$ cat config.mk
export PLATFORM = asap7
export DESIGN_NAME = if_id_stage
export DESIGN_NICKNAME = d
export VERILOG_FILES = /design/src/rtl/if_id_stage.sv
export SDC_FILE = /design/constraint.sdc
export NUM_CORES = 1
export LEC_CHECK = 0
export ABC_CLOCK_PERIOD_IN_PS = 360
export BUFFER_PORTS_ARGS = -buffer_cell BUFx2_ASAP7_75t_R
export CAP_MARGIN = 0
export CORE_ASPECT_RATIO = 0.75
export CORE_MARGIN = 1
export CORE_UTILIZATION = 50
export CORNER = TC
export CTS_CLUSTER_DIAMETER = 20
export DETAILED_ROUTE_END_ITERATION = 10
export PLACE_DENSITY = 0.93
export SYNTH_ARGS = -nofsm -noshare
export SYNTH_HDL_FRONTEND = slang
export SYNTH_SLANG_ARGS = --single-unit
$ cat constraint.sdc
# times in ps, capacitances in fF
create_clock -name clk -period 360 [get_ports clk]
set_input_delay 36 -clock clk [delete_from_list [all_inputs] [get_ports clk]]
set_output_delay 36 -clock clk [all_outputs]
set_load 2 [all_outputs]
$ cat src/rtl/if_id_stage.sv
// IF/ID pipeline register with a shift-register RAW scoreboard for the 16-bit 5-stage core.
// Stalls fetch while a source register is still owned by an in-flight writer, since no forwarding path exists.
module if_id_stage #(
  parameter int          SB_DEPTH  = 3,
  parameter logic [15:0] NOP_INSTR = 16'h0800,
  parameter logic [4:0]  HALT_OPC  = 5'b00000
) (
  input  logic        clk,
  input  logic        rst,
  input  logic [15:0] instruction,
  input  logic [15:0] PC_incr,
  input  logic        flush,
  input  logic [2:0]  id_rs,
  input  logic [2:0]  id_rt,
  input  logic        id_rs_used,
  input  logic        id_rt_used,
  input  logic [2:0]  id_rd,
  input  logic        id_reg_write,
  output logic [15:0] instr_id,
  output logic [15:0] PC_incr_id,
  output logic        valid_id,
  output logic        hazard,
  output logic [15:0] instruction_fb,
  output logic [15:0] PC_added_fb,
  output logic        halted,
  output logic [15:0] stall_cycles
);

  typedef enum logic [0:0] {
    ST_RUN  = 1'b0,
    ST_HALT = 1'b1
  } state_e;

  state_e              state_r;
  logic [15:0]         instr_r;
  logic [15:0]         pc_r;
  logic                valid_r;
  logic [15:0]         stall_r;
  logic [SB_DEPTH-1:0] sb_v_r;
  logic [2:0]          sb_rd_r [SB_DEPTH];

  logic rs_match_s;
  logic rt_match_s;
  logic hazard_s;
  logic halt_now_s;

  // Scoreboard lookup, stall request and HALT detection
  always_comb begin
    rs_match_s = 1'b0;
    rt_match_s = 1'b0;
    for (int i = 0; i < SB_DEPTH; i++) begin
      rs_match_s = rs_match_s | (sb_v_r[i] & (sb_rd_r[i] == id_rs));
      rt_match_s = rt_match_s | (sb_v_r[i] & (sb_rd_r[i] == id_rt));
    end
    hazard_s   = valid_r & (state_r == ST_RUN) &
                 ((id_rs_used & rs_match_s) | (id_rt_used & rt_match_s));
    halt_now_s = valid_r & (instr_r[15:11] == HALT_OPC) & ~flush & ~hazard_s;
  end

  // Pipeline register, scoreboard shift, stall counter and run/halt state
  always_ff @(posedge clk) begin
    if (rst) begin
      state_r <= ST_RUN;
      instr_r <= NOP_INSTR;
      pc_r    <= 16'h0000;
      valid_r <= 1'b0;
      stall_r <= 16'h0000;
      sb_v_r  <= '0;
      for (int i = 0; i < SB_DEPTH; i++) begin
        sb_rd_r[i] <= 3'd0;
      end
    end else begin
      // Older writers always age by one slot; only slot0 depends on the state
      for (int i = 1; i < SB_DEPTH; i++) begin
        sb_v_r[i]  <= sb_v_r[i-1];
        sb_rd_r[i] <= sb_rd_r[i-1];
      end
      case (state_r)
        ST_RUN: begin
          if (flush) begin
            instr_r    <= NOP_INSTR;
            pc_r       <= 16'h0000;
            valid_r    <= 1'b0;
            sb_v_r[0]  <= 1'b0;
            sb_rd_r[0] <= 3'd0;
          end else if (hazard_s) begin
            sb_v_r[0]  <= 1'b0;
            sb_rd_r[0] <= 3'd0;
            stall_r    <= (stall_r == 16'hFFFF) ? stall_r : stall_r + 16'd1;
          end else begin
            instr_r    <= instruction;
            pc_r       <= PC_incr;
            valid_r    <= 1'b1;
            sb_v_r[0]  <= valid_r & id_reg_write;
            sb_rd_r[0] <= id_rd;
          end
          state_r <= halt_now_s ? ST_HALT : ST_RUN;
        end
        ST_HALT: begin
          sb_v_r[0]  <= 1'b0;
          sb_rd_r[0] <= 3'd0;
          state_r    <= ST_HALT;
        end
        default: begin
          sb_v_r[0]  <= 1'b0;
          sb_rd_r[0] <= 3'd0;
          state_r    <= ST_RUN;
        end
      endcase
    end
  end

  assign instr_id       = instr_r;
  assign PC_incr_id     = pc_r;
  assign valid_id       = valid_r;
  assign hazard         = hazard_s;
  assign instruction_fb = instr_r;
  assign PC_added_fb    = pc_r;
  assign halted         = (state_r == ST_HALT);
  assign stall_cycles   = stall_r;

endmodule
# [Word-level counts from Yosys, hierarchy flattened]
# Memory sizes are Yosys's and may differ from the RTL's.
# Index checks and enable logic that the tools add are counted.
[totals] ff_bits=53 ram_bits=9 in_bits=47 output_inout_bits=83 word_cells=85 n_memories=1
[op_classes] n_addsub=1 n_eq_ne=8 n_mux=37 bitwise=29 reduce_logical=3
[mem_list] name="sb_rd_r" words=3 word_bits=3 read_ports=3 rd_clocked_by_memory_dff=0 write_ports=3 line_no="40" text="logic [2:0] sb_rd_r [SB_DEPTH];"
[ops] cell="two-way mux 16 bit" count=4
[ops] cell="two-way mux 1 bit" count=25
[ops] cell="== test 3 bit" count=6
[ops] cell="two-way mux 3 bit" count=6
[ops] cell="adder 16 x 1 -> 16 bit, second input constant" count=1
[ops] cell="== test 16 bit, second input constant" count=1
[ops] cell="AND 1 bit" count=14
[ops] cell="bitwise OR 1 bit" count=11
[ops] cell="logical NOT 5 bit" count=1
[ops] cell="NOT 1 bit" count=4
[ops] cell="one-hot mux 1 bit (2 select lines)" count=2
[ops] cell="AND reduction 4 bit" count=1
[ops] cell="!= test 2 bit, second input constant" count=1
[ops] cell="AND reduction 2 bit" count=1

# [Logic depth before layout (Yosys ltp)]
# Gate-level depths: netlist (run 1).
[logic_depth] depth_word=15 ltp_mapped=8 depth_no_buf=7

# [Least setup slack after synthesis (run 1)]
# No wires, ideal clock.
[synth_path] path_kind="register to register" startpoint="reg stall_r[1], in the netlist stall_cycles[1]" endpoint="reg stall_r[14], in the netlist stall_cycles[14]" setup_ps=20.8 t_arrival_ps=301.4 t_required_ps=339.2 path_slack_ps=37.8 path_stages_with_launch=7 n_path_buf=0 period_less_slack_ps=322.2 path_cell_list="DFFHQNx1 OR4x1 OR4x1 OR4x1 OR3x1 OR4x1 OAI21x1"
[synth_between] elab_chain_len=3 word_cells_on_any_way=4 cone_classes="add/sub (1); eq/ne (1); bitwise (1); reduce/logical (1)"
[synth_lines] element="start: declaration" line_no="38" text="logic [15:0] stall_r;"
[synth_lines] element="start signal: assignment" line_no="89" text="stall_r <= (stall_r == 16'hFFFF) ? stall_r : stall_r + 16'd1;"
[synth_lines] element="branches (longest 3 deep; another with adder 16 x 1 -> 16 bit)"
# Several ways; the timed one is not identified.
# A chain may end at the register's enable or synchronous reset.

==> impl_metrics.json, run 1 <==
{
  "status": "finished clean",
  "syn2layout_area_growth_pct": 36.6,
  "mostFrequentLayoutCell": "BUFx2",
  "start_util_pct": 52.2,
  "grt_start_max_net_pins": 32,
  "vdd_ir_drop_max_mv": 4.65,
  "first_global_vias": 3265,
  "cpLargestDelayFamily": "simple AND/OR/NAND/NOR gates",
  "nets": 516,
  "synthDistinctLibCells": 27,
  "critPathCaptureType": "register",
  "max_stage_delay_ps": 70,
  "diodes": 0,
  "layout-drive-gt1-share_pct": 54.2,
  "die_area_sq_um": 122,
  "io_pins": 130,
  "worstPathArrival_ps": 398,
  "wl_m2_microns": 323,
  "rows": 28,
  "die_x_microns": 12.4,
  "critPathMaxFanout": 31,
  "required_ps": 421,
  "core_area_sq_um": 78.4,
  "clock_tree.buffer_depth": 2,
  "dpl.hpwl_microns": 689,
  "vias": 3422,
  "place_congestion": 0.605,
  "worst-r2r-setup-slack_ps": 23,
  "finalHoldViolCount": 0,
  "power.density_mw_per_mm2": 8600,
  "n_fill_cell": 351,
  "cts_setup_buffers": 0,
  "critPathSlowestCell": "DFFHQNx1",
  "htreeDepth": 3,
  "syn_area_sq_um": 40.9,
  "ys.warnings.count": 1,
  "ant_nets": 0,
  "min_period_over_period_pct": 93.6,
  "total_leakage_power_nw": 51.4,
  "synthCells": 311,
  "wl_m4_microns": 162,
  "drc": 0,
  "tightest_slew_ps": 119,
  "reg2reg_to": "PC_added_fb[15]",
  "syn-num-nets": 358,
  "drt_iter0_drc": 73,
  "avgSynthCellArea_sq_um": 0.132,
  "setup_viol": 0,
  "slew_headroom_pct": 62.7,
  "cts_sinks": 62,
  "hold-worst-slack_ps": 5.78,
  "crit_path_start_kind": "register",
  "yosysSeqAreaShare_pct": 44.2,
  "cts_tree": "done",
  "wire_per_inst_microns": 1.87,
  "fin_cells": 530,
  "mostFrequentLayoutCells": "197 x BUFx2, 62 x DFFHQNx1, 55 x INVx1",
  "finalClockSkew_ps": 5.21,
  "crit_top_cell": "AND3x1",
  "cts-buffers-inserted": 9,
  "rsz0062_at_grt": "false",
  "hold_class": "in -> reg",
  "max_freq_mhz": 2970,
  "dr.pass1.iters": 3,
  "final_max_slew_viol_count": 0,
  "overflow": 0,
  "grt_pass1_wl_mm": 1.49,
  "track_usage_pct": 9.60,
  "drt-vias-per-instance": 6.46,
  "synth_seq_cells": 62,
  "cts_root_buffer": "BUFx2",
  "wl_microns": 989,
  "whs_path_depth": 2,
  "min_from": "rst",
  "dp_cells": 456,
  "maxCapViolCount": 0,
  "critPathKind": "reg -> reg",
  "fin_crit_ps": 337,
  "worstPathCellList": "XNOR2x2, OR4x1, AND3x1, OA22x2, BUFx6f, AND3x1, BUFx3, AO22x1",
  "clk_latency_ps": 63,
  "die_height_microns": 9.84,
  "tns_ps": 0,
  "clk_pin_slew_ps": 34,
  "wl_m3_microns": 450,
  "timing.rr.start": "sb_rd_r[0][4]",
  "hold_end": "stall_cycles[15]",
  "rr_worst_depth": 8,
  "io_buffers": 129,
  "crit_buf_inv": 2
}
worst max-delay path by stage:
stage	cells past startpoint	from	to	slack, ps
after floorplan	6	stall_cycles[1]	stall_cycles[14]	38
after global placement	6	stall_cycles[2]	stall_cycles[14]	33
after detailed placement	6	stall_cycles[2]	stall_cycles[14]	28
after CTS	6	sb_rd_r[0][4]	hazard	20
after global routing	6	sb_rd_r[0][4]	hazard	12
final	8	sb_rd_r[0][4]	PC_added_fb[15]	23
timing repair:
action | in CTS | in global routing
hold buffers | 36 | 22
endpoints found under the hold margin | 35 | 22
gates resized for setup | 0 | 0
setup endpoints to repair | 0 | 0
stage by stage:
stage	power, W	util [%]	setup WS, ps	instance area [sq um]
after detailed placement	0.000266	62.7	28.4	49.2
final	0.000481	71.3	22.9	55.9
after floorplan	0.000249	-	37.8	40.9
after global routing	0.000490	71.3	11.6	55.9
after global placement	0.000265	62.7	32.7	49.2
after CTS	0.000477	69.3	19.6	54.3
layout make-up:
cell class / instances / area, sq um / area share [%]
inverter: 56 / 2.46 / 4.41
tap: 56 / 1.63 / 2.92
clock buffer: 15 / 2.45 / 4.38
timing repair buffer: 193 / 14.2 / 25.4
clock inverter: 1 / 0.0729 / 0.130
sequential: 62 / 18.1 / 32.3
multi-input combinational: 147 / 17.0 / 30.4
worst register-to-register path: stages (launching register included):
cell	delay, ps
DFFHQNx1	70
XNOR2x2	43
OR4x1	39
AND3x1	18
OA22x2	30
BUFx6f	30
AND3x1	36
BUFx3	33
AO22x1	39
state kept, by name, summed over array words and instances (netlist names):
name,flops
stall_cycles,16
PC_added_fb,16
instr_id,16
halted,1
sb_rd_r,9
valid_id,1
sb_v_r,3
per-layer routing:
layer | share of wire, % | track usage [%] | up-vias
M1 | - | - | 1328
M2 | 33 | 19.2 | 1719
M3 | 46 | 17.4 | 305
M4 | 16 | 6.83 | 70
M5 | 5.3 | 4.07 | 0
M6 | 0 | 0 | 0
M7 | 0 | 0 | -
Yosys cell counts:
cell type / instances / area [sq um]
INVx2: 1 / 0.0583
NOR3x1: 1 / 0.160
OAI22x1: 1 / 0.146
OA211x2: 14 / 1.63
DFFHQNx1: 62 / 18.1
OR5x1: 2 / 0.233
AND3x2: 1 / 0.102
OR2x2: 4 / 0.350
AND3x1: 5 / 0.437
OR3x2: 2 / 0.204
AO21x1: 2 / 0.175
BUFx3: 2 / 0.175
OA22x2: 1 / 0.146
OR3x1: 11 / 0.962
OR4x1: 17 / 1.74
NAND2x1: 1 / 0.0875
NOR2x1: 13 / 1.14
XNOR2x2: 18 / 2.89
AO22x1: 32 / 4.20
AND2x2: 4 / 0.350
OR4x2: 1 / 0.117
OAI21x1: 13 / 1.52
INVx1: 55 / 2.41
BUFx2: 44 / 3.21
OA21x2: 1 / 0.102
OR2x4: 1 / 0.117
AND4x1: 2 / 0.204
cell families (layout without fill, tap and decap cells):
family                    after synthesis  after routing  share of synthesized area [%]
buffers and inverters                 102            265                           14.3
and+or+nand+nor                        65             65                           15.1
AOI/OAI and AO/OA                      64             64                           19.3
DFF                                    62             62                           44.2
xor gates and xnor gates               18             18                           7.05
report_power, final:
group	total (W)	leakage, nW	internal, W	switching, W
Sequential	0.000210	13.8	0.000207	0.00000279
Clock	0.000212	3.52	0.000134	0.0000779
Combinational	0.0000585	34.1	0.0000324	0.0000260
Note: power is estimated with default switching activity, not from simulation.
==> inputs of run 2 (changes only) <==
- BUFFER_PORTS_ARGS: -buffer_cell BUFx2_ASAP7_75t_R -> -buffer_cell BUFx4_ASAP7_75t_R
==> run 2 against run 1 <==
Compared with the run above:
- sequential cell count is the same
- clock skew rose by 1.5 ps
- clock power down 38%
- first-iteration DRC count rose by 6.8%
- power shrank 16%
- sequential share of layout area fell by 0.56 points
- cell area is 1.8% higher
- via count down 5.2%
- core utilization rose by 1.3 points
- critical endpoint is now stall_cycles[14]
==> impl_metrics.json, run 2 (synthesis gave the netlist of run 1 again) <==
{
  "maxCapViolCount": 0,
  "whs_path_depth": 3,
  "place_congestion": 0.593,
  "p_int_w": 0.000307,
  "syn2layout_area_growth_pct": 39.0,
  "total_leakage_power_nw": 57.0,
  "crit_path_start_kind": "register",
  "critPathSlowestCell": "DFFHQNx1",
  "p_switching_w": 0.0000978,
  "fin_crit_ps": 335,
  "tns_ps": 0,
  "critPathMaxFanout": 5,
  "finalClockSkew_ps": 6.66,
  "vias": 3244,
  "io_buffers": 129,
  "die_height_microns": 9.84,
  "drt_iter0_drc": 78,
  "setup_viol": 0,
  "post-route-util_pct": 72.6,
  "clock_tree.buffer_depth": 2,
  "hold_end": "sb_v_r[0]",
  "critPathCaptureType": "register",
  "max_freq_mhz": 2990,
  "htreeDepth": 3,
  "worstPathCellList": "OR4x1, OR4x1, OR4x1, OR3x1, OR4x1, OAI21x1",
  "mostFrequentLayoutCells": "129 x BUFx4, 62 x DFFHQNx1, 55 x INVx1",
  "min_period_over_period_pct": 93.0,
  "clk_pin_slew_ps": 29,
  "cts_resized": 0,
  "core_area_sq_um": 78.4,
  "grt_pass1_wl_mm": 1.48,
  "grt_start_max_net_pins": 32,
  "required_ps": 407,
  "n_fill_cell": 364,
  "reg2reg_to": "stall_cycles[14]",
  "clk_latency_ps": 61,
  "diodes": 0,
  "combPwrFrac_pct": 15.8,
  "timing.rr.start": "stall_cycles[2]",
  "die_x_microns": 12.4,
  "vdd_ir_drop_max_mv": 2.59,
  "hold-worst-slack_ps": 14.2,
  "die_area_sq_um": 122,
  "mostFrequentLayoutCell": "BUFx4",
  "cts_sinks": 62,
  "start_util_pct": 52.2,
  "cts_tree": "done",
  "overflow": 0,
  "cts-buffers-inserted": 9,
  "rr_worst_depth": 6,
  "min_from": "id_reg_write",
  "final_max_slew_viol_count": 0,
  "tightest_slew_ps": 121,
  "max_stage_delay_ps": 69,
  "wire_per_inst_microns": 1.82,
  "hold_class": "in -> reg",
  "finalPower_w": 0.000405,
  "status": "finished clean",
  "io_pins": 130,
  "critPathKind": "reg -> reg",
  "rsz0062_at_grt": "false",
  "dr.pass1.iters": 4,
  "nets": 493,
  "drt-vias-per-instance": 6.41,
  "p_sw_share_pct": 24.1,
  "slew_headroom_pct": 62.3,
  "track_usage_pct": 9.45,
  "pwr-share-seq_pct": 51.9,
  "cts_root_buffer": "BUFx2",
  "drc": 0,
  "first_global_vias": 3244,
  "clockPowerShare_pct": 32.3,
  "wl_microns": 920,
  "rows": 28,
  "worstPathArrival_ps": 382,
  "crit_top_cell": "OR4x1",
  "dpl.hpwl_microns": 695,
  "worst-r2r-setup-slack_ps": 25,
  "layout-drive-gt1-share_pct": 51.8,
  "finalHoldViolCount": 0,
  "ant_nets": 0,
  "power.density_mw_per_mm2": 7120
}
-- run 2: changes by cell type in the layout (fill, tap and decap cells not counted), sizes merged --
cell | previous run | this run
BUF | 208 | 183
INV | 57 | 58
-- run 2: repair_timing --
action	in CTS	in global routing
setup buffers	0	0
hold buffers	35	1
endpoints found under the hold margin	35	1
-- run 2: area by class of cell --
cell class              instances  area, sq um  share of cell area, %
well taps                      56         1.63                   2.87
flip-flops and latches         62         18.1                   31.8
repair buffers                170         16.3                   28.6
multi-input cells             147         17.0                   29.9
inverters                      56         2.46                   4.33
clock buffers                  13         1.30                   2.28
clock inverters                 2        0.146                  0.256
-- run 2: metrics by stage --
step / worst slack, ps / instances / area, sq um
final: 25.0 / 506 / 56.9
after global routing: 14.3 / 506 / 56.9
after CTS: 23.6 / 505 / 56.8
after detailed placement: 25.6 / 455 / 52.8
after global placement: 32.9 / 455 / 52.8
after floorplan: 37.8 / 311 / 40.9
-- run 2: worst max path at each step --
stage                                from  slack (ps)  cells after the start          endpoint
after floorplan           stall_cycles[1]          38                      6  stall_cycles[14]
after global placement    stall_cycles[2]          33                      6  stall_cycles[14]
after detailed placement  stall_cycles[2]          26                      6  stall_cycles[14]
after CTS                   sb_rd_r[0][3]          24                      6            hazard
after global routing        sb_rd_r[0][4]          14                      6            hazard
final                     stall_cycles[2]          25                      6  stall_cycles[14]
-- run 2: layer usage --
metal  vias to the layer above  wire length, microns  track usage [%]
M2                        1651                   336             20.1
M3                         248                   413             17.0
M1                        1281                     -                -
M7                           -                     0                0
M5                           0                    43             3.60
M6                           0                     0                0
M4                          64                   127             5.97
-- run 2: critical path, delay by kind of cell (launching register included) --
family / cells / cell delay, ps
and+or+nand+nor: 5 / 243
AOI/OAI and AO/OA: 1 / 10
DFF: 1 / 69
-- run 2: power groups by stage --
stage | logic, W | registers (W) | clock network (W)
CTS | 0.0000638 | 0.000210 | 0.000133
floorplan | 0.0000301 | 0.000219 | 0
detailed placement | 0.0000571 | 0.000219 | 0
finish | 0.0000639 | 0.000210 | 0.000131
global route | 0.0000665 | 0.000211 | 0.000139
global placement | 0.0000564 | 0.000219 | 0
==> inputs of run 3 (changes only) <==
- PLACE_DENSITY: 0.93 -> 0.82
==> run 3 against run 2 <==
Compared with the run above:
- largest cell class unchanged
- sequential cell count is the same
- cell count unchanged
- sequential share of layout area shrank 0.43 points
- combinational power decreased by 0.6%
- sequential power is essentially flat
==> impl_metrics.json, run 3 (synthesis gave the netlist of run 1 again) <==
{
  "setup_viol": 0,
  "drt-vias-per-instance": 6.31,
  "syn2layout_area_growth_pct": 40.9,
  "grt_start_max_net_pins": 36,
  "min_from": "PC_incr[5]",
  "rows": 28,
  "critPathKind": "reg -> reg",
  "rsz0062_at_grt": "false",
  "htreeDepth": 3,
  "maxCapViolCount": 0,
  "finalClockSkew_ps": 6.46,
  "m4_usage_pct": 6.83,
  "wl_m3_microns": 403,
  "die_height_microns": 9.84,
  "crit_start": "sb_rd_r[0][1]",
  "dpl.hpwl_microns": 677,
  "slew_headroom_pct": 61.8,
  "crit_path_start_kind": "register",
  "worst-r2r-setup-slack_ps": 16,
  "dp_cells": 454,
  "max_freq_mhz": 2910,
  "tightest_slew_ps": 122,
  "io_pins": 130,
  "overflow": 0,
  "place_congestion": 0.575,
  "busiest_layer": "M2",
  "mostFrequentLayoutCell": "BUFx4",
  "vdd_ir_drop_max_mv": 4.47,
  "grt_pass1_wl_mm": 1.48,
  "critPathCaptureType": "register",
  "first_global_vias": 3171,
  "clock_tree.buffer_depth": 2,
  "wire_per_inst_microns": 1.82,
  "status": "finished clean",
  "hold_class": "in -> reg",
  "clk_latency_ps": 63,
  "drc": 0,
  "required_ps": 419,
  "fin_cells": 506,
  "nets": 492,
  "critPathMaxFanout": 35,
  "cts-buffers-inserted": 9,
  "die_x_microns": 12.4,
  "final_max_slew_viol_count": 0,
  "fin_crit_ps": 344,
  "mostFrequentLayoutCells": "129 x BUFx4, 62 x DFFHQNx1, 55 x INVx1",
  "total_leakage_power_nw": 58.4,
  "cts_sinks": 62,
  "timing.rr.start": "sb_rd_r[0][1]",
  "tns_ps": 0,
  "cts_resized": 0,
  "fin_ws_ps": 16.0,
  "cts_tree": "done",
  "wl_m4_microns": 129,
  "diodes": 0,
  "reg2reg_to": "instr_id[10]",
  "power.density_mw_per_mm2": 8120,
  "track_usage_pct": 9.53,
  "drt_iter0_drc": 58,
  "whs_path_depth": 3,
  "dr.pass1.iters": 3,
  "ant_nets": 0,
  "io_buffers": 129,
  "clk_pin_slew_ps": 37,
  "hold_end": "PC_added_fb[5]",
  "start_util_pct": 52.2,
  "post-place-ws_ps": 28.8,
  "wl_microns": 919,
  "min_period_over_period_pct": 95.5,
  "core_area_sq_um": 78.4,
  "grt_use_m3_pct": 16.8,
  "rr_worst_depth": 8,
  "worstPathArrival_ps": 403,
  "cts_root_buffer": "BUFx2",
  "vias": 3193,
  "m2_usage_pct": 20.0,
  "finalHoldViolCount": 0,
  "die_area_sq_um": 122,
  "wl_m2_microns": 341,
  "finalPower_w": 0.000469,
  "layout-drive-gt1-share_pct": 51.8
}
==> run 3: cell count changes in the layout (fill, tap and decap cells not counted) <==
| cell | before | now |
|---|---|---|
| BUFx4f | 2 | 1 |
| BUFx24 | 0 | 3 |
| BUFx10 | 2 | 0 |
| BUFx2 | 45 | 46 |
| BUFx3 | 4 | 3 |
==> run 3: area by class of cell <==
type                       count  area [sq um]
sequential                    62          18.1
tap                           56          1.63
clock buffer                  14          2.16
clock inverter                 2         0.146
fill                         361          20.7
inverter                      56          2.46
timing repair buffer         169          16.2
multi-input combinational    147          17.0
==> run 3: power by group <==
group          switching, W  internal [W]
clock             0.0000776      0.000117
sequential       0.00000275      0.000207
combinational     0.0000241     0.0000394
total              0.000104      0.000364
==> run 3: worst max-delay path, cell delays in order (launching register included) <==
cell and delay (ps):
DFFHQNx1 69, XNOR2x2 42, OR4x1 39, AND3x1 19
OA22x2 28, BUFx6f 30, AND3x1 25, BUFx3 35
AO22x1 41
==> run 3: how the worst max path moves through the flow <==
stage                  endpoint  cells past startpoint
6_report           instr_id[10]                      8
5_1_grt            instr_id[10]                      8
4_1_cts                  hazard                      6
3_5_place_dp   stall_cycles[14]                      6
3_3_place_gp   stall_cycles[14]                      6
2_1_floorplan  stall_cycles[14]                      6
==> run 3: routing by layer <==
layer  part of all wire (%)  vias to the layer above
M1                        -                     1280
M2                       37                     1615
M3                       44                      232
M4                       14                       62
M5                      4.8                        2
M6                        0                        2
M7                        0                        -
==> run 3: repair_timing <==
| action | CTS | global route |
|---|---|---|
| endpoints found under the hold margin | 36 | 0 |
| setup buffers | 0 | 0 |
| hold buffers | 36 | 0 |
==> run 3: through the flow <==
stage               cell area, sq um  utilization [%]  hold slack [ps]
finish                          57.7             73.6             10.1
global route                    57.7             73.6             3.31
CTS                             57.7             73.6             8.96
detailed placement              52.8             67.3             57.5
global placement                52.8             67.3             56.6
floorplan                       40.9                -             38.6
